$ cat src/rtl/tic_tac_toe_ai_pkg.sv
// Shared board encodings, win-line table, pick order and AI FSM states for tic_tac_toe.
package tic_tac_toe_pkg;

  localparam logic [1:0] EMPTY = 2'd0;
  localparam logic [1:0] PX    = 2'd1;
  localparam logic [1:0] PO    = 2'd2;

  typedef logic [3:0] cell_idx_t;

  localparam cell_idx_t WIN_LINES [8][3] = '{
    '{4'd0, 4'd1, 4'd2},
    '{4'd3, 4'd4, 4'd5},
    '{4'd6, 4'd7, 4'd8},
    '{4'd0, 4'd3, 4'd6},
    '{4'd1, 4'd4, 4'd7},
    '{4'd2, 4'd5, 4'd8},
    '{4'd0, 4'd4, 4'd8},
    '{4'd2, 4'd4, 4'd6}
  };

  // Center, corners, edges; corner slots 1..4 may be rotated by the random option.
  localparam cell_idx_t PICK_ORDER [9] = '{
    4'd4, 4'd0, 4'd2, 4'd6, 4'd8, 4'd1, 4'd3, 4'd5, 4'd7
  };

  typedef enum logic [2:0] {
    S_IDLE,
    S_SCAN_WIN,
    S_SCAN_BLOCK,
    S_PICK,
    S_ISSUE,
    S_WAIT
  } ai_state_t;

  function automatic logic [1:0] cell_at(input logic [17:0] board, input cell_idx_t idx);
    return board[{idx, 1'b0} +: 2];
  endfunction

endpackage

$ cat src/rtl/tic_tac_toe_ai_if.sv
// Engine <-> AI signal bundle: engine state toward the AI, move strobe back.
interface tic_tac_toe_ai_if;
  logic        enable;
  logic [17:0] board_flat;
  logic [1:0]  current_player;
  logic [1:0]  winner;
  logic        draw;
  logic        move_valid;
  logic [3:0]  move_pos;
  logic        busy;

  modport master (
    output enable, board_flat, current_player, winner, draw,
    input  move_valid, move_pos, busy
  );

  modport slave (
    input  enable, board_flat, current_player, winner, draw,
    output move_valid, move_pos, busy
  );
endinterface

$ cat src/rtl/tic_tac_toe_ai_line_eval.sv
// Combinational check of one win line: two cells owned by i_player and the third empty.
module ttt_line_eval
  import tic_tac_toe_pkg::*;
(
  input  logic [1:0] i_c0,
  input  logic [1:0] i_c1,
  input  logic [1:0] i_c2,
  input  logic [1:0] i_player,
  output logic       o_hit,
  output logic [1:0] o_slot
);
  always_comb begin
    o_hit  = 1'b0;
    o_slot = '0;
    if (i_c0 == i_player && i_c1 == i_player && i_c2 == EMPTY) begin
      o_hit  = 1'b1;
      o_slot = 2'd2;
    end else if (i_c0 == i_player && i_c2 == i_player && i_c1 == EMPTY) begin
      o_hit  = 1'b1;
      o_slot = 2'd1;
    end else if (i_c1 == i_player && i_c2 == i_player && i_c0 == EMPTY) begin
      o_hit  = 1'b1;
      o_slot = 2'd0;
    end
  end
endmodule

$ cat src/rtl/tic_tac_toe_ai.sv
// Tic-tac-toe opponent: win / block / center / corner / edge move selection with retry.
// Optional macro TTT_AI_RANDOM_EN rotates the corner search start with an 8-bit LFSR.
module tic_tac_toe_ai
  import tic_tac_toe_pkg::*;
#(
  parameter logic [1:0]  AI_PLAYER      = 2'd2,
  parameter int unsigned ACCEPT_TIMEOUT = 15
) (
  input logic              clk,
  input logic              reset_n,
  tic_tac_toe_ai_if.slave  ai_bus
);
  localparam logic [1:0]  OPP   = 2'(3 - AI_PLAYER);
  localparam int unsigned TW    = $clog2(ACCEPT_TIMEOUT + 1);
  localparam logic [TW-1:0] TLAST = TW'(ACCEPT_TIMEOUT - 1);

  ai_state_t   r_state;
  logic [17:0] r_snap;
  logic [2:0]  r_line;
  logic [TW-1:0] r_tcnt;
  logic        r_move_valid;
  logic [3:0]  r_move_pos;

  logic        w_active, w_abort, w_hit, w_pick_found;
  logic [1:0]  w_player, w_slot, w_corner_start;
  cell_idx_t   w_l0, w_l1, w_l2, w_hit_pos, w_pick_pos, w_try;

  assign w_active = ai_bus.enable && (ai_bus.current_player == AI_PLAYER) &&
                    (ai_bus.winner == 2'd0) && !ai_bus.draw;
  assign w_abort  = !ai_bus.enable || (ai_bus.winner != 2'd0) || ai_bus.draw;

  assign w_player  = (r_state == S_SCAN_BLOCK) ? OPP : AI_PLAYER;
  assign w_l0      = WIN_LINES[r_line][0];
  assign w_l1      = WIN_LINES[r_line][1];
  assign w_l2      = WIN_LINES[r_line][2];
  assign w_hit_pos = (w_slot == 2'd2) ? w_l2 : (w_slot == 2'd1) ? w_l1 : w_l0;

  ttt_line_eval u_line_eval (
    .i_c0     (cell_at(r_snap, w_l0)),
    .i_c1     (cell_at(r_snap, w_l1)),
    .i_c2     (cell_at(r_snap, w_l2)),
    .i_player (w_player),
    .o_hit    (w_hit),
    .o_slot   (w_slot)
  );

`ifdef TTT_AI_RANDOM_EN
  logic [7:0] r_lfsr;
  always_ff @(posedge clk or negedge reset_n) begin
    if (!reset_n) r_lfsr <= 8'h5A;
    else          r_lfsr <= {1'b0, r_lfsr[7:1]} ^ (r_lfsr[0] ? 8'hB8 : 8'h00);
  end
  assign w_corner_start = r_lfsr[1:0];
`else
  assign w_corner_start = '0;
`endif

  // Corner entries of PICK_ORDER are visited rotated by w_corner_start; zero gives the fixed order.
  always_comb begin
    w_pick_found = 1'b0;
    w_pick_pos   = '0;
    w_try        = '0;
    for (int unsigned k = 0; k < 9; k++) begin
      if (k >= 1 && k <= 4)
        w_try = PICK_ORDER[4'(1 + ((k - 1 + 32'(w_corner_start)) & 32'd3))];
      else
        w_try = PICK_ORDER[4'(k)];
      if (!w_pick_found && cell_at(r_snap, w_try) == EMPTY) begin
        w_pick_found = 1'b1;
        w_pick_pos   = w_try;
      end
    end
  end

  always_ff @(posedge clk or negedge reset_n) begin
    if (!reset_n) begin
      r_state      <= S_IDLE;
      r_snap       <= '0;
      r_line       <= '0;
      r_tcnt       <= '0;
      r_move_valid <= 1'b0;
      r_move_pos   <= '0;
    end else begin
      r_move_valid <= 1'b0;
      if (w_abort) begin
        r_state <= S_IDLE;
      end else begin
        case (r_state)
          S_IDLE: if (w_active) begin
            r_snap  <= ai_bus.board_flat;
            r_line  <= '0;
            r_state <= S_SCAN_WIN;
          end
          S_SCAN_WIN, S_SCAN_BLOCK: begin
            if (w_hit) begin
              r_move_valid <= 1'b1;
              r_move_pos   <= w_hit_pos;
              r_state      <= S_ISSUE;
            end else if (r_line == 3'd7) begin
              r_line  <= '0;
              r_state <= (r_state == S_SCAN_WIN) ? S_SCAN_BLOCK : S_PICK;
            end else begin
              r_line <= r_line + 3'd1;
            end
          end
          S_PICK: begin
            if (w_pick_found) begin
              r_move_valid <= 1'b1;
              r_move_pos   <= w_pick_pos;
              r_state      <= S_ISSUE;
            end else begin
              r_state <= S_IDLE;
            end
          end
          S_ISSUE: begin
            r_tcnt  <= '0;
            r_state <= S_WAIT;
          end
          S_WAIT: begin
            if (ai_bus.board_flat != r_snap || ai_bus.current_player != AI_PLAYER) begin
              r_state <= S_IDLE;
            end else if (r_tcnt == TLAST) begin
              // r_move_pos still holds the candidate, so a retry just re-strobes it.
              r_move_valid <= 1'b1;
              r_state      <= S_ISSUE;
            end else begin
              r_tcnt <= r_tcnt + 1'b1;
            end
          end
          default: r_state <= S_IDLE;
        endcase
      end
    end
  end

  assign ai_bus.move_valid = r_move_valid;
  assign ai_bus.move_pos   = r_move_pos;
  assign ai_bus.busy       = (r_state != S_IDLE);

endmodule

$ cat src/flat_wrapper.sv
// flat-port wrapper written by rule: the top's interface ports become plain ports
module tic_tac_toe_ai_flat import tic_tac_toe_pkg::*;
#(
  parameter logic [1:0]  AI_PLAYER      = 2'd2,
  parameter int unsigned ACCEPT_TIMEOUT = 15
)
  (clk, reset_n, ai_bus_enable, ai_bus_board_flat, ai_bus_current_player, ai_bus_winner, ai_bus_draw, ai_bus_move_valid, ai_bus_move_pos, ai_bus_busy);
  tic_tac_toe_ai_if ai_bus_i ();
  input logic clk;
  input logic reset_n;
  input wire logic [$bits(ai_bus_i.enable)-1:0] ai_bus_enable;
  input wire logic [$bits(ai_bus_i.board_flat)-1:0] ai_bus_board_flat;
  input wire logic [$bits(ai_bus_i.current_player)-1:0] ai_bus_current_player;
  input wire logic [$bits(ai_bus_i.winner)-1:0] ai_bus_winner;
  input wire logic [$bits(ai_bus_i.draw)-1:0] ai_bus_draw;
  output wire logic [$bits(ai_bus_i.move_valid)-1:0] ai_bus_move_valid;
  output wire logic [$bits(ai_bus_i.move_pos)-1:0] ai_bus_move_pos;
  output wire logic [$bits(ai_bus_i.busy)-1:0] ai_bus_busy;
  assign ai_bus_i.enable = ai_bus_enable;
  assign ai_bus_i.board_flat = ai_bus_board_flat;
  assign ai_bus_i.current_player = ai_bus_current_player;
  assign ai_bus_i.winner = ai_bus_winner;
  assign ai_bus_i.draw = ai_bus_draw;
  assign ai_bus_move_valid = ai_bus_i.move_valid;
  assign ai_bus_move_pos = ai_bus_i.move_pos;
  assign ai_bus_busy = ai_bus_i.busy;
  tic_tac_toe_ai #(.AI_PLAYER(AI_PLAYER), .ACCEPT_TIMEOUT(ACCEPT_TIMEOUT)) u_core (.clk(clk), .reset_n(reset_n), .ai_bus(ai_bus_i));
endmodule
$ cat config.mk
export PLATFORM = ihp-sg13g2
export DESIGN_NAME = tic_tac_toe_ai_flat
export DESIGN_NICKNAME = d
export VERILOG_FILES = /design/src/rtl/tic_tac_toe_ai_pkg.sv /design/src/rtl/tic_tac_toe_ai_if.sv /design/src/rtl/tic_tac_toe_ai_line_eval.sv /design/src/rtl/tic_tac_toe_ai.sv /design/src/flat_wrapper.sv
export SDC_FILE = /design/constraint.sdc
export NUM_CORES = 1
export LEC_CHECK = 0
export ABC_AREA = 1
export BUFFER_PORTS_ARGS = -buffer_cell sg13g2_buf_1
export CORE_MARGIN = 24
export CORE_UTILIZATION = 55
export DETAILED_ROUTE_END_ITERATION = 10
export PLACE_DENSITY = 0.76
export SLEW_MARGIN = 25
export SYNTH_ARGS = -nofsm -noshare
export SYNTH_HDL_FRONTEND = slang
export SYNTH_SLANG_ARGS = --single-unit
export TNS_END_PERCENT = 5
$ cat constraint.sdc
create_clock -name clk -period 2.3 [get_ports clk]
set_input_delay 0.46 -clock clk [delete_from_list [all_inputs] [get_ports clk]]
set_output_delay 0.46 -clock clk [all_outputs]
set_load 0.02 [all_outputs]
; Word-level counts from Yosys, hierarchy flattened
; Memory sizes are Yosys's and may differ from the RTL's.
; Index checks and enable logic that the tools add are counted.
[totals]
wordCells = 147
register_bits = 33
in_bits = 26
mem_count = 1
output_inout_bits = 6
romBits = 96
[mem_list]
columns = memory, depth, width, read_ports, rd_ports_with_merged_regs, wr, line_no
row1 = (name not given), 8, 12, 1, 0, 0, tic_tac_toe_ai.sv:33  ; assign w_l0 = WIN_LINES[r_line][0];
[op_classes]
n_eq_ne = 24
bitwise = 2
addsub = 2
n_shift = 3
n_mux = 53
magnitude_cmp = 1
reduce_logical = 55
[op_table]
columns = cell, count
row1 = 18-bit by 6-bit indexed part select with 2-bit output, 3
row2 = 4-bit 2-to-1 mux, 11
row3 = 3-bit 2-to-1 mux, 14
row4 = 2-bit zero test, 13
row5 = 12-bit 2-to-1 mux, 2
row6 = 1-bit 2-to-1 mux, 19
row7 = 18-bit != test, 1
row8 = 1-bit logical AND, 17
row9 = 4-bit case mux with 2 select lines, 2
row10 = 3-bit case mux with 5 select lines, 1
row11 = 4-bit AND reduction, 3
row12 = 1-bit zero test, 10
row13 = 2-bit != test (second input constant), 5
row14 = 3-bit == test (second input constant), 3
row15 = 2-bit nonzero test, 4
row16 = 2-bit == test, 3
row17 = 3-bit by 2-bit == test with 1-bit output (second input constant), 2
row18 = 3-bit case mux with 2 select lines, 1
row19 = 3-bit AND reduction, 2
row20 = 4-bit by 1-bit adder with 4-bit output (second input constant), 1
row21 = 2-bit == test (second input constant), 2
row22 = 4-bit == test (second input constant), 1
row23 = 4-bit greater-or-equal comparator (second input constant), 1
row24 = 2-bit 2-to-1 mux, 2
row25 = other kinds (14), 17

; Longest topological paths before layout
; Gate-level depths: netlist of run 1.
[depth]
depth_word = 29
ltp_mapped = 19
mapped_depth_nobuf = 18

; By module
; A second synthesis of run 1 with hierarchy kept.
[hier_totals]
cells_unflattened = 420
hier_area_um2 = 4780.8
[modules_own_cells]
columns = module, area_each_um2, n_inst, cells_each, seq_area_each_um2
row1 = tic_tac_toe_ai, 4572.1, 1, 399, 1616.6
row2 = ttt_line_eval, 208.7, 1, 21, 0.0

; Worst setup path before layout of run 1
; Ideal clock, no wire load.
[synth_path]
path_kind = input to register
from = input port ai_bus_winner[0]
to = register u_core.r_tcnt[3]
cell_stages = 13
path_buffers = 1
t_required_ps = 2177
setup_ps = 123
t_arrival_ps = 1561
slack_ps = 616
cell_sequence = nor2_1 -> nand3_1 -> buf_2 -> nor3_1 -> nand4_1 -> nor4_1 -> nand2_1 -> nand2_1 -> nand2_1 -> nor2_1 -> nand2_1 -> o21ai_1 -> a21oi_1
[synth_between]
elab_chain_cells = 5
[synth_rtl]
columns = item, line_no
row1 = start: declaration, flat_wrapper.sv:14  ; input wire logic [$bits(ai_bus_i.winner)-1:0] ai_bus_winner;
row2 = 2-bit nonzero test, tic_tac_toe_ai.sv:30  ; assign w_abort = !ai_bus.enable || (ai_bus.winner != 2'd0) || ai_bus.draw;
row3 = 1-bit logical OR (2 in series), tic_tac_toe_ai.sv:30
row4 = 1-bit inverter (no source line), --
row5 = 4-bit AND reduction (no source line), --
row6 = end signal: assignment, tic_tac_toe_ai.sv:127  ; r_tcnt <= r_tcnt + 1'b1;
row7 = end: declaration, tic_tac_toe_ai.sv:20  ; logic [TW-1:0] r_tcnt;
; No other way between the ends.
; A chain may end at the register's enable or synchronous reset.

; Worst setup path in the final report of run 1
[layout_path]
from = register u_core.r_line[0]
to = register u_core.r_move_pos[0] (netlist: u_core.ai_bus.move_pos[0])
[layout_between]
elab_chain_cells = 15
elab_cells_between_ends = 32
cone_classes = 6 x eq/ne / 3 x shift / 11 x mux / 1 x bitwise / 10 x reduce/logical / 1 x memory
[layout_rtl]
columns = item, line_no
row1 = start: declaration, tic_tac_toe_ai.sv:19  ; logic [2:0] r_line;
row2 = start signal: assignment, tic_tac_toe_ai.sv:103  ; r_line <= r_line + 3'd1;
row3 = 3-bit inverter with 4-bit output (implied by the code) (*), "tic_tac_toe_ai.sv:33, tic_tac_toe_ai.sv:34, tic_tac_toe_ai.sv:35"
row4 = memory 8 x 12 bit (*), --
row5 = 12-bit 2-to-1 mux (implied by the code) (*) (2 in series), tic_tac_toe_ai.sv:33
row6 = 18-bit by 6-bit indexed part select with 2-bit output, tic_tac_toe_ai_pkg.sv:36  ; return board[{idx, 1'b0} +: 2];
row7 = "2-bit == test, on equally long branches", "tic_tac_toe_ai_line_eval.sv:15, tic_tac_toe_ai_line_eval.sv:18, tic_tac_toe_ai_line_eval.sv:21"
row8 = 1-bit logical AND (2 in series), tic_tac_toe_ai_line_eval.sv:18  ; end else if (i_c0 == i_player && i_c2 == i_player && i_c1 == EMPTY) begin
row9 = 1-bit 2-to-1 mux, tic_tac_toe_ai_line_eval.sv:18
row10 = 2-bit 2-to-1 mux, tic_tac_toe_ai_line_eval.sv:15  ; if (i_c0 == i_player && i_c1 == i_player && i_c2 == EMPTY) begin
row11 = 2-bit by 1-bit == test with 1-bit output, tic_tac_toe_ai.sv:36  ; assign w_hit_pos = (w_slot == 2'd2) ? w_l2 : (w_slot == 2'd1) ? w_l1 : w_l0;
row12 = 4-bit 2-to-1 mux (2 in series), tic_tac_toe_ai.sv:36
row13 = 4-bit 2-to-1 mux, tic_tac_toe_ai.sv:95  ; if (w_hit) begin
row14 = 4-bit case mux with 2 select lines, tic_tac_toe_ai.sv:88  ; case (r_state)
row15 = end signal: assignment, tic_tac_toe_ai.sv:97  ; r_move_pos <= w_hit_pos;
row16 = end signal: assignment, tic_tac_toe_ai.sv:109  ; r_move_pos <= w_pick_pos;
row17 = end: declaration, tic_tac_toe_ai.sv:22  ; logic [3:0] r_move_pos;
; Mark *: on every way between the ends. The rest lies on a longest branch, timed or not. The select of a mux whose other input is x is not followed.

==> impl_results.md, run 1 <==
- HPWL Detailed: between 8 and 9 mm
- Via/cell ratio: approximately 6
- Post-CTS sizing: 0
- Crit Path Max Fanout: 8
- Root Buffer: buf_4
- Top Ports: 32
- GRT Metal2 Usage: 0.1795
- Final layout net count: 453
- DRT iter0 DRCs: 194
- Simple-Gate Fraction of Synth Area: 0.3923
- Setup TNS Final: 0 ns
- Worst-Margin Slew: about 0.35 ns
- Mapped Nets: slightly above 400
- Final Cycle Share: 0.8727
- Largest net degree at the start of global routing: 9
- # Post-CTS Setup Buffers: 0
- Max-fanout violation count: 0
- Placed cell area: 4852 sq um
- Overall Global Routing Usage: 0.07120
- Cells after DPL: around 420
- Compound-Gate Fraction of Synth Area: 0.1045
- Syn Inst Count: between 300 and 400
- Number of tap instances: 0
- # rows: 23
- Crit. End Element: flip-flop
- Inserted Diodes: 0
- Max-Cap Viols: 0
- Final Instance Count excl. Fillers: between 400 and 500
- # port buffers: 31
- Metal3 routed WL: approximately 4.3 mm
- Final setup skew: 0.007777 ns
- Clock transition at path regs: ~0.05 ns
- Sequential share of the synthesized area: 0.3502
- CTS buffer count: 9
- F_max: between 400 and 500 MHz
- Outcome: finished, final reports clean
- Worst Path Required: roughly 2.4 ns
- Vias in the first global route: ~2600
- Drc violations: 0
- Critical Path AT: 2.12 ns
- Initial antenna violation count: 0
- DR WL Metal4: 504 um
- HP Class: reg -> reg
- Final ANT Viol Nets: 0
- Synth warn: 1
- Hold Vio Cnt, Final: 0
- Clock latency on the worst-skew pair: ~0.23 ns
- Final Wtd Congestion: between 0.5 and 0.6
- GR Metal4 Demand/Resource: 0.001894
- Maximum VDD drop: about 0.0061 V
- Finished Cell Area: approximately 5000 sq um
- Initial Util: 0.5822
- Slew headroom: 0.8585
- Largest family of logic cells by synthesized area: simple AND/OR/NAND/NOR gates
- Width of the die: between 100 and 150 um
- XOR/XNOR Fraction of Synth Area: 0.05032
- Mux contribution to synthesized area: 0.02752
- Routed WL: 9.764 mm
- Global-route wire length before repair: approximately 16 mm
- CTS Sinks: 33
- Vias: roughly 2600
- Crit path time final: around 2 ns
- Power Density: 304.6 nW/um^2
- Die area: 19490 sq um
- Mapped Area: 4616 sq um
- CP startpoint kind: flip-flop
- Core area: slightly below 8000 sq um
- WL/cell: around 23 um
- CTS tree: done
- Distinct cell type count after synthesis: 29
- Metal3 usage: 0.1115
- H-tree lvl count: 3
- GRT Max-Usage Layer: Metal2
- Synth Register Bits: 33
- Die height: 139.6 um
- Crit path kind: reg -> reg
- Slew Limit Fails: 0
- Endpoints failing setup: 0
- Max Root-Sink Buffers: 2
- DR pass1 iterations: 4
- Pleak: 0.1962 uW
- Hold_buf cts: 0
- Wl on Metal2: 4.935 mm
- Synth-to-Final Area Change: 8.766%
- Share of layout cells above drive strength 1: 0.06019
- Mean Syn Cell Area: approximately 12 sq um
- RSZ-0062 raised after global routing: no
- Total grt overflow: 0
## synth_stat cells
library cell  number  share of area
nor2_2             4         0.0094
nand4_1            5          0.012
nand2b_1           7          0.014
buf_2              1         0.0020
nor3_1             8          0.016
a22oi_1            3         0.0071
nand2_2            8          0.019
o21ai_1           16          0.031
buf_4              1         0.0031
buf_16             1         0.0098
nor2b_1            4         0.0079
a21o_1             1         0.0028
nor2b_2            2         0.0055
xnor2_1            7          0.022
nor4_1             5          0.012
a21oi_2            2         0.0063
mux2_1             7          0.028
inv_1             47          0.055
a21oi_1           29          0.057
nand3_1           33          0.065
nand3b_1           6          0.017
nor3_2             1         0.0035
nand2_1           97           0.15
buf_1              3         0.0047
xor2_1             9          0.028
and3_1             1         0.0028
dfrbpq_1          33           0.35
and2_1             2         0.0039
nor2_1            34          0.053
## registers in the layout, summed over array words and instances (netlist names)
register,count
u_core.ai_bus.move_pos,4
u_core.ai_bus.move_valid,1
u_core.r_line,3
u_core.r_snap,18
u_core.r_state,3
u_core.r_tcnt,4
## where the power goes
part | switching [uW] | internal, uW | total, uW
sequential | 50.7 | 846 | 897
combinational | 198 | 129 | 327
clock | 153 | 152 | 305
## cells in the final DEF (no fill, tap or decap)
cell type  synthesis  final
a21o_1             1      1
nor2b_2            2      2
a21oi_2            2      2
nand2_1           97     97
nand4_1            5      5
o21ai_1           16     16
nand2b_1           7      7
xor2_1             9      9
nand3b_1           6      6
buf_4              1      9
dfrbpq_1          33     33
a21oi_1           29     29
and3_1             1      1
nor3_1             8      8
a22oi_1            3      3
and2_1             2      2
nor4_1             5      5
nand2_2            8      8
mux2_1             7      7
xnor2_1            7      7
nand3_1           33     33
buf_1              3     45
nor2_2             4      4
nor2_1            34     34
nor2b_1            4      4
nor3_2             1      1
inv_1             47     54
## per-stage QoR
step	hold slack [ns]	setup slack (ns)	util	power, uW
4_1_cts	0.2929	0.3007	0.6332	1531
5_1_grt	0.3132	0.05302	0.6332	1607
3_5_place_dp	0.2812	0.2105	0.6119	1225
3_3_place_gp	0.2751	0.2609	0.6119	1215
6_report	0.2925	0.2927	0.6332	1529
2_1_floorplan	0.2644	0.6159	-	1131
## cells by family (layout without fill, tap and decap cells)
kind of cell	after synthesis	in the layout
AO/OA/AOI/OAI	51	51
XOR/XNOR	16	16
buffers and inverters	53	108
flip-flops	33	33
multiplexers	7	7
AND/OR/NAND/NOR	217	217
## critical path, stage by stage, from the launching register on
cell	delay, ns
dfrbpq_1	0.23
buf_1	0.15
nor2_2	0.08
inv_1	0.10
nand2_2	0.07
buf_1	0.14
nand2_1	0.06
nand2_1	0.05
nand2_1	0.04
nand3_1	0.12
nand2_1	0.06
and2_1	0.11
nor2_2	0.05
nand2_1	0.05
nand2_1	0.06
nand2_2	0.06
nand3_1	0.10
nand2_2	0.08
buf_1	0.15
nand2b_1	0.11
nand2_2	0.04
## per-layer routing
layer   share of wire  up-vias
Metal1              -     1353
Metal2           0.51     1182
Metal3           0.44       94
Metal4          0.052        5
Metal5         0.0062        -
## worst paths after layout
kind | slack [ns] | endpoint | cells past startpoint | start
worst max-delay path | 0.29 | u_core.ai_bus.move_pos[0] | 20 | u_core.r_line[0]
worst min-delay path | 0.29 | u_core.r_tcnt[1] | 2 | u_core.r_tcnt[1]
worst max register to register | 0.29 | u_core.ai_bus.move_pos[0] | 20 | u_core.r_line[0]
worst min register to register | 0.29 | u_core.r_tcnt[1] | 2 | u_core.r_tcnt[1]
max in group asynchronous | 1.22 | u_core.r_line[0] | 3 | reset_n
min in group asynchronous | 0.55 | u_core.r_tcnt[1] | 1 | reset_n
## layout make-up
class                           instances  area (sq um)
Fill cell                             457          2908
Multi-Input combinational cell        291          2653
Sequential cell                        33          1617
Timing Repair Buffer                   45         326.6
Inverter                               47         255.8
Clock buffer                            9         130.6
Clock inverter                          7         38.10
No activity file was read; power rests on OpenSTA's default activity.
==> run 2, diff against run 1 <==
--- a/config.mk
+++ b/config.mk
@@ -10,9 +10,10 @@
 export CORE_MARGIN = 24
 export CORE_UTILIZATION = 55
 export DETAILED_ROUTE_END_ITERATION = 10
+export MAX_ROUTING_LAYER = Metal4
 export PLACE_DENSITY = 0.76
+export SETUP_SLACK_MARGIN = 0.1
 export SLEW_MARGIN = 25
 export SYNTH_ARGS = -nofsm -noshare
 export SYNTH_HDL_FRONTEND = slang
 export SYNTH_SLANG_ARGS = --single-unit
-export TNS_END_PERCENT = 5
==> run 2 against run 1 <==
- hold slack about the same
- clock-buffer cell count unchanged
- via count down 0.27%
- register-to-register slack better by 0.03 ns
- critical path depth down 7
- maximum frequency up 1.4%
- clock skew down 0.0017 ns
- clock power about the same
- combinational power about the same
- critical path type unchanged
- largest cell class unchanged
==> impl_results.md, run 2 (synthesis gave the netlist of run 1 again) <==
- Die height: around 140 um
- Initial Util: 0.5822
- Most used cell, CP: nand2_2
- Endpoints failing setup: 0
- # rows: 23
- Number of tap instances: 0
- Crit. End Element: flip-flop
- Multi-input logic area: approximately 2700 sq um
- Vias: ~2600
- Fin Hold WS: roughly 0.29 ns
- Fill count: around 460
- Most frequent cells in the layout: nand2_1 (97), inv_1 (54), buf_1 (43), nor2_1 (34)
- WL/cell: approximately 23 um
- HP Class: reg -> reg
- Total grt overflow: 0
- CTS tree: done
- CTS buffer count: 9
- Metal3 routed WL: approximately 4.3 mm
- Global-route wire length before repair: around 16 mm
- Internal power: about 1100 uW
- Vias in the first global route: 2589
- Largest net degree at the start of global routing: 9
- Slew Limit Fails: 0
- Max-Cap Viols: 0
- HPWL Detailed: 8.033 mm
- Flop2flop setup slack: approximately 0.32 ns
- Net Sw Frac: 0.2625
- Setup TNS Final: 0 ns
- Max Root-Sink Buffers: 2
- Top Ports: 32
- Final Instance Count excl. Fillers: between 400 and 500
- Largest Register: u_core.r_snap
- Inserted Diodes: 0
- Final Wtd Congestion: 0.6237
- Cells after DPL: ~420
- Crit path kind: reg -> reg
- Flop pwr share: 0.587
- Switch Pwr: 401.5 uW
- Wl on Metal2: just under 5 mm
- Overall Global Routing Usage: 0.09907
- Initial antenna violation count: 0
- Die area: between 15000 and 20000 sq um
- CP cell instances: xnor2_1 -> nand2_2 -> o21ai_1 -> nand2_1 -> nand2_2 -> nand3_1 -> and2_1 -> nand3_1 -> buf_1 -> nand2_2 -> nand2_1 -> nand2_2 -> o21ai_1
- Synth-to-Final Area Change: 8.844%
- RSZ-0062 raised after global routing: no
- Core area: between 7000 and 8000 sq um
- Pleak: slightly below 0.2 uW
- CTS Sinks: 33
- Outcome: finished, final reports clean
- Root Buffer: buf_4
- H-tree lvl count: 3
- # port buffers: 31
- F_max: ~500 MHz
- Drc violations: 0
- Via/cell ratio: a little over 6
- Critical Path AT: between 2 and 2.5 ns
- Routed WL: just under 10 mm
- Maximum VDD drop: approximately 0.0061 V
- Clk pwr share: 0.199
- Crit path time final: 1.980 ns
- Final ANT Viol Nets: 0
- Final setup skew: ~0.0061 ns
- Post-CTS sizing: 0
- Slew headroom: 0.8597
- Power Density: 304.4 nW/um^2
- Clock transition at path regs: approximately 0.040 ns
- Final Cycle Share: 0.8608
- CP startpoint kind: flip-flop
- Clock latency on the worst-skew pair: roughly 0.23 ns
- Reg area: 1617 sq um
- # Post-CTS Setup Buffers: 0
- DR WL Metal4: ~500 um
- Worst Path Required: about 2.4 ns
- DR pass1 iterations: 4
- Share of layout cells above drive strength 1: 0.06481
- Width of the die: roughly 140 um
- Hold Vio Cnt, Final: 0
- Gate power share: 0.214
- Crit Path Max Fanout: 8
- Worst-Margin Slew: 0.3518 ns
- DRT iter0 DRCs: around 200
- Final layout net count: roughly 450
- Hold_buf cts: 0
- CP max stage delay: 0.35 ns
- Largest register FFs: 18
- Commonest non-fill, non-tap cell in the layout: nand2_1
- Max-fanout violation count: 0
- Slowest CP cell: xnor2_1
-- run 2: power by group through the flow --
| stage | Sequential (uW) | Clock [uW] | Combinational [uW] |
|---|---|---|---|
| floorplan | 888 | 0 | 242 |
| global placement | 905 | 0 | 309 |
| detailed placement | 906 | 0 | 319 |
| CTS | 897 | 313 | 321 |
| global route | 905 | 341 | 363 |
| finish | 898 | 305 | 327 |
-- run 2: critical path: cells and delay by family (launching register included) --
family	cells	cell delay, ns
AO/OA/AOI/OAI	2	0.24
AND/OR/NAND/NOR	9	0.82
flip-flops	1	0.28
buffers and inverters	1	0.16
XOR/XNOR	1	0.35
-- run 2: path summary, 6_finish.rpt --
path,startpoint,end,depth (start not counted)
max,u_core.r_line[1],u_core.r_line[1],13
min,u_core.r_tcnt[1],u_core.r_tcnt[1],2
max reg2reg,u_core.r_line[1],u_core.r_line[1],13
min reg2reg,u_core.r_tcnt[1],u_core.r_tcnt[1],2
max in group asynchronous,reset_n,u_core.r_line[0],3
min in group asynchronous,reset_n,u_core.r_tcnt[1],1
-- run 2: stage by stage --
step | instance area (sq um) | total power [uW] | setup slack, ns | utilization
finish | 5024 | 1530 | 0.3202 | 0.6336
global route | 5024 | 1608 | 0.1209 | 0.6336
CTS | 5020 | 1531 | 0.3007 | 0.6332
detailed placement | 4852 | 1225 | 0.2105 | 0.6119
global placement | 4852 | 1215 | 0.2609 | 0.6119
floorplan | 4616 | 1131 | 0.6159 | -
-- run 2: cell type report --
cell class	count	share of cell area
clock buffers	9	0.02600
clock inverters	7	0.007584
flip-flops and latches	33	0.3218
multi-input cells	291	0.5280
inverters	47	0.05092
repair buffers	45	0.06573
-- run 2: layer usage --
metal	track usage	part of all wire	vias up
Metal5	-	0	-
Metal4	0.001894	0.050	0
Metal3	0.1115	0.44	89
Metal2	0.1799	0.51	1185
Metal1	-	-	1353
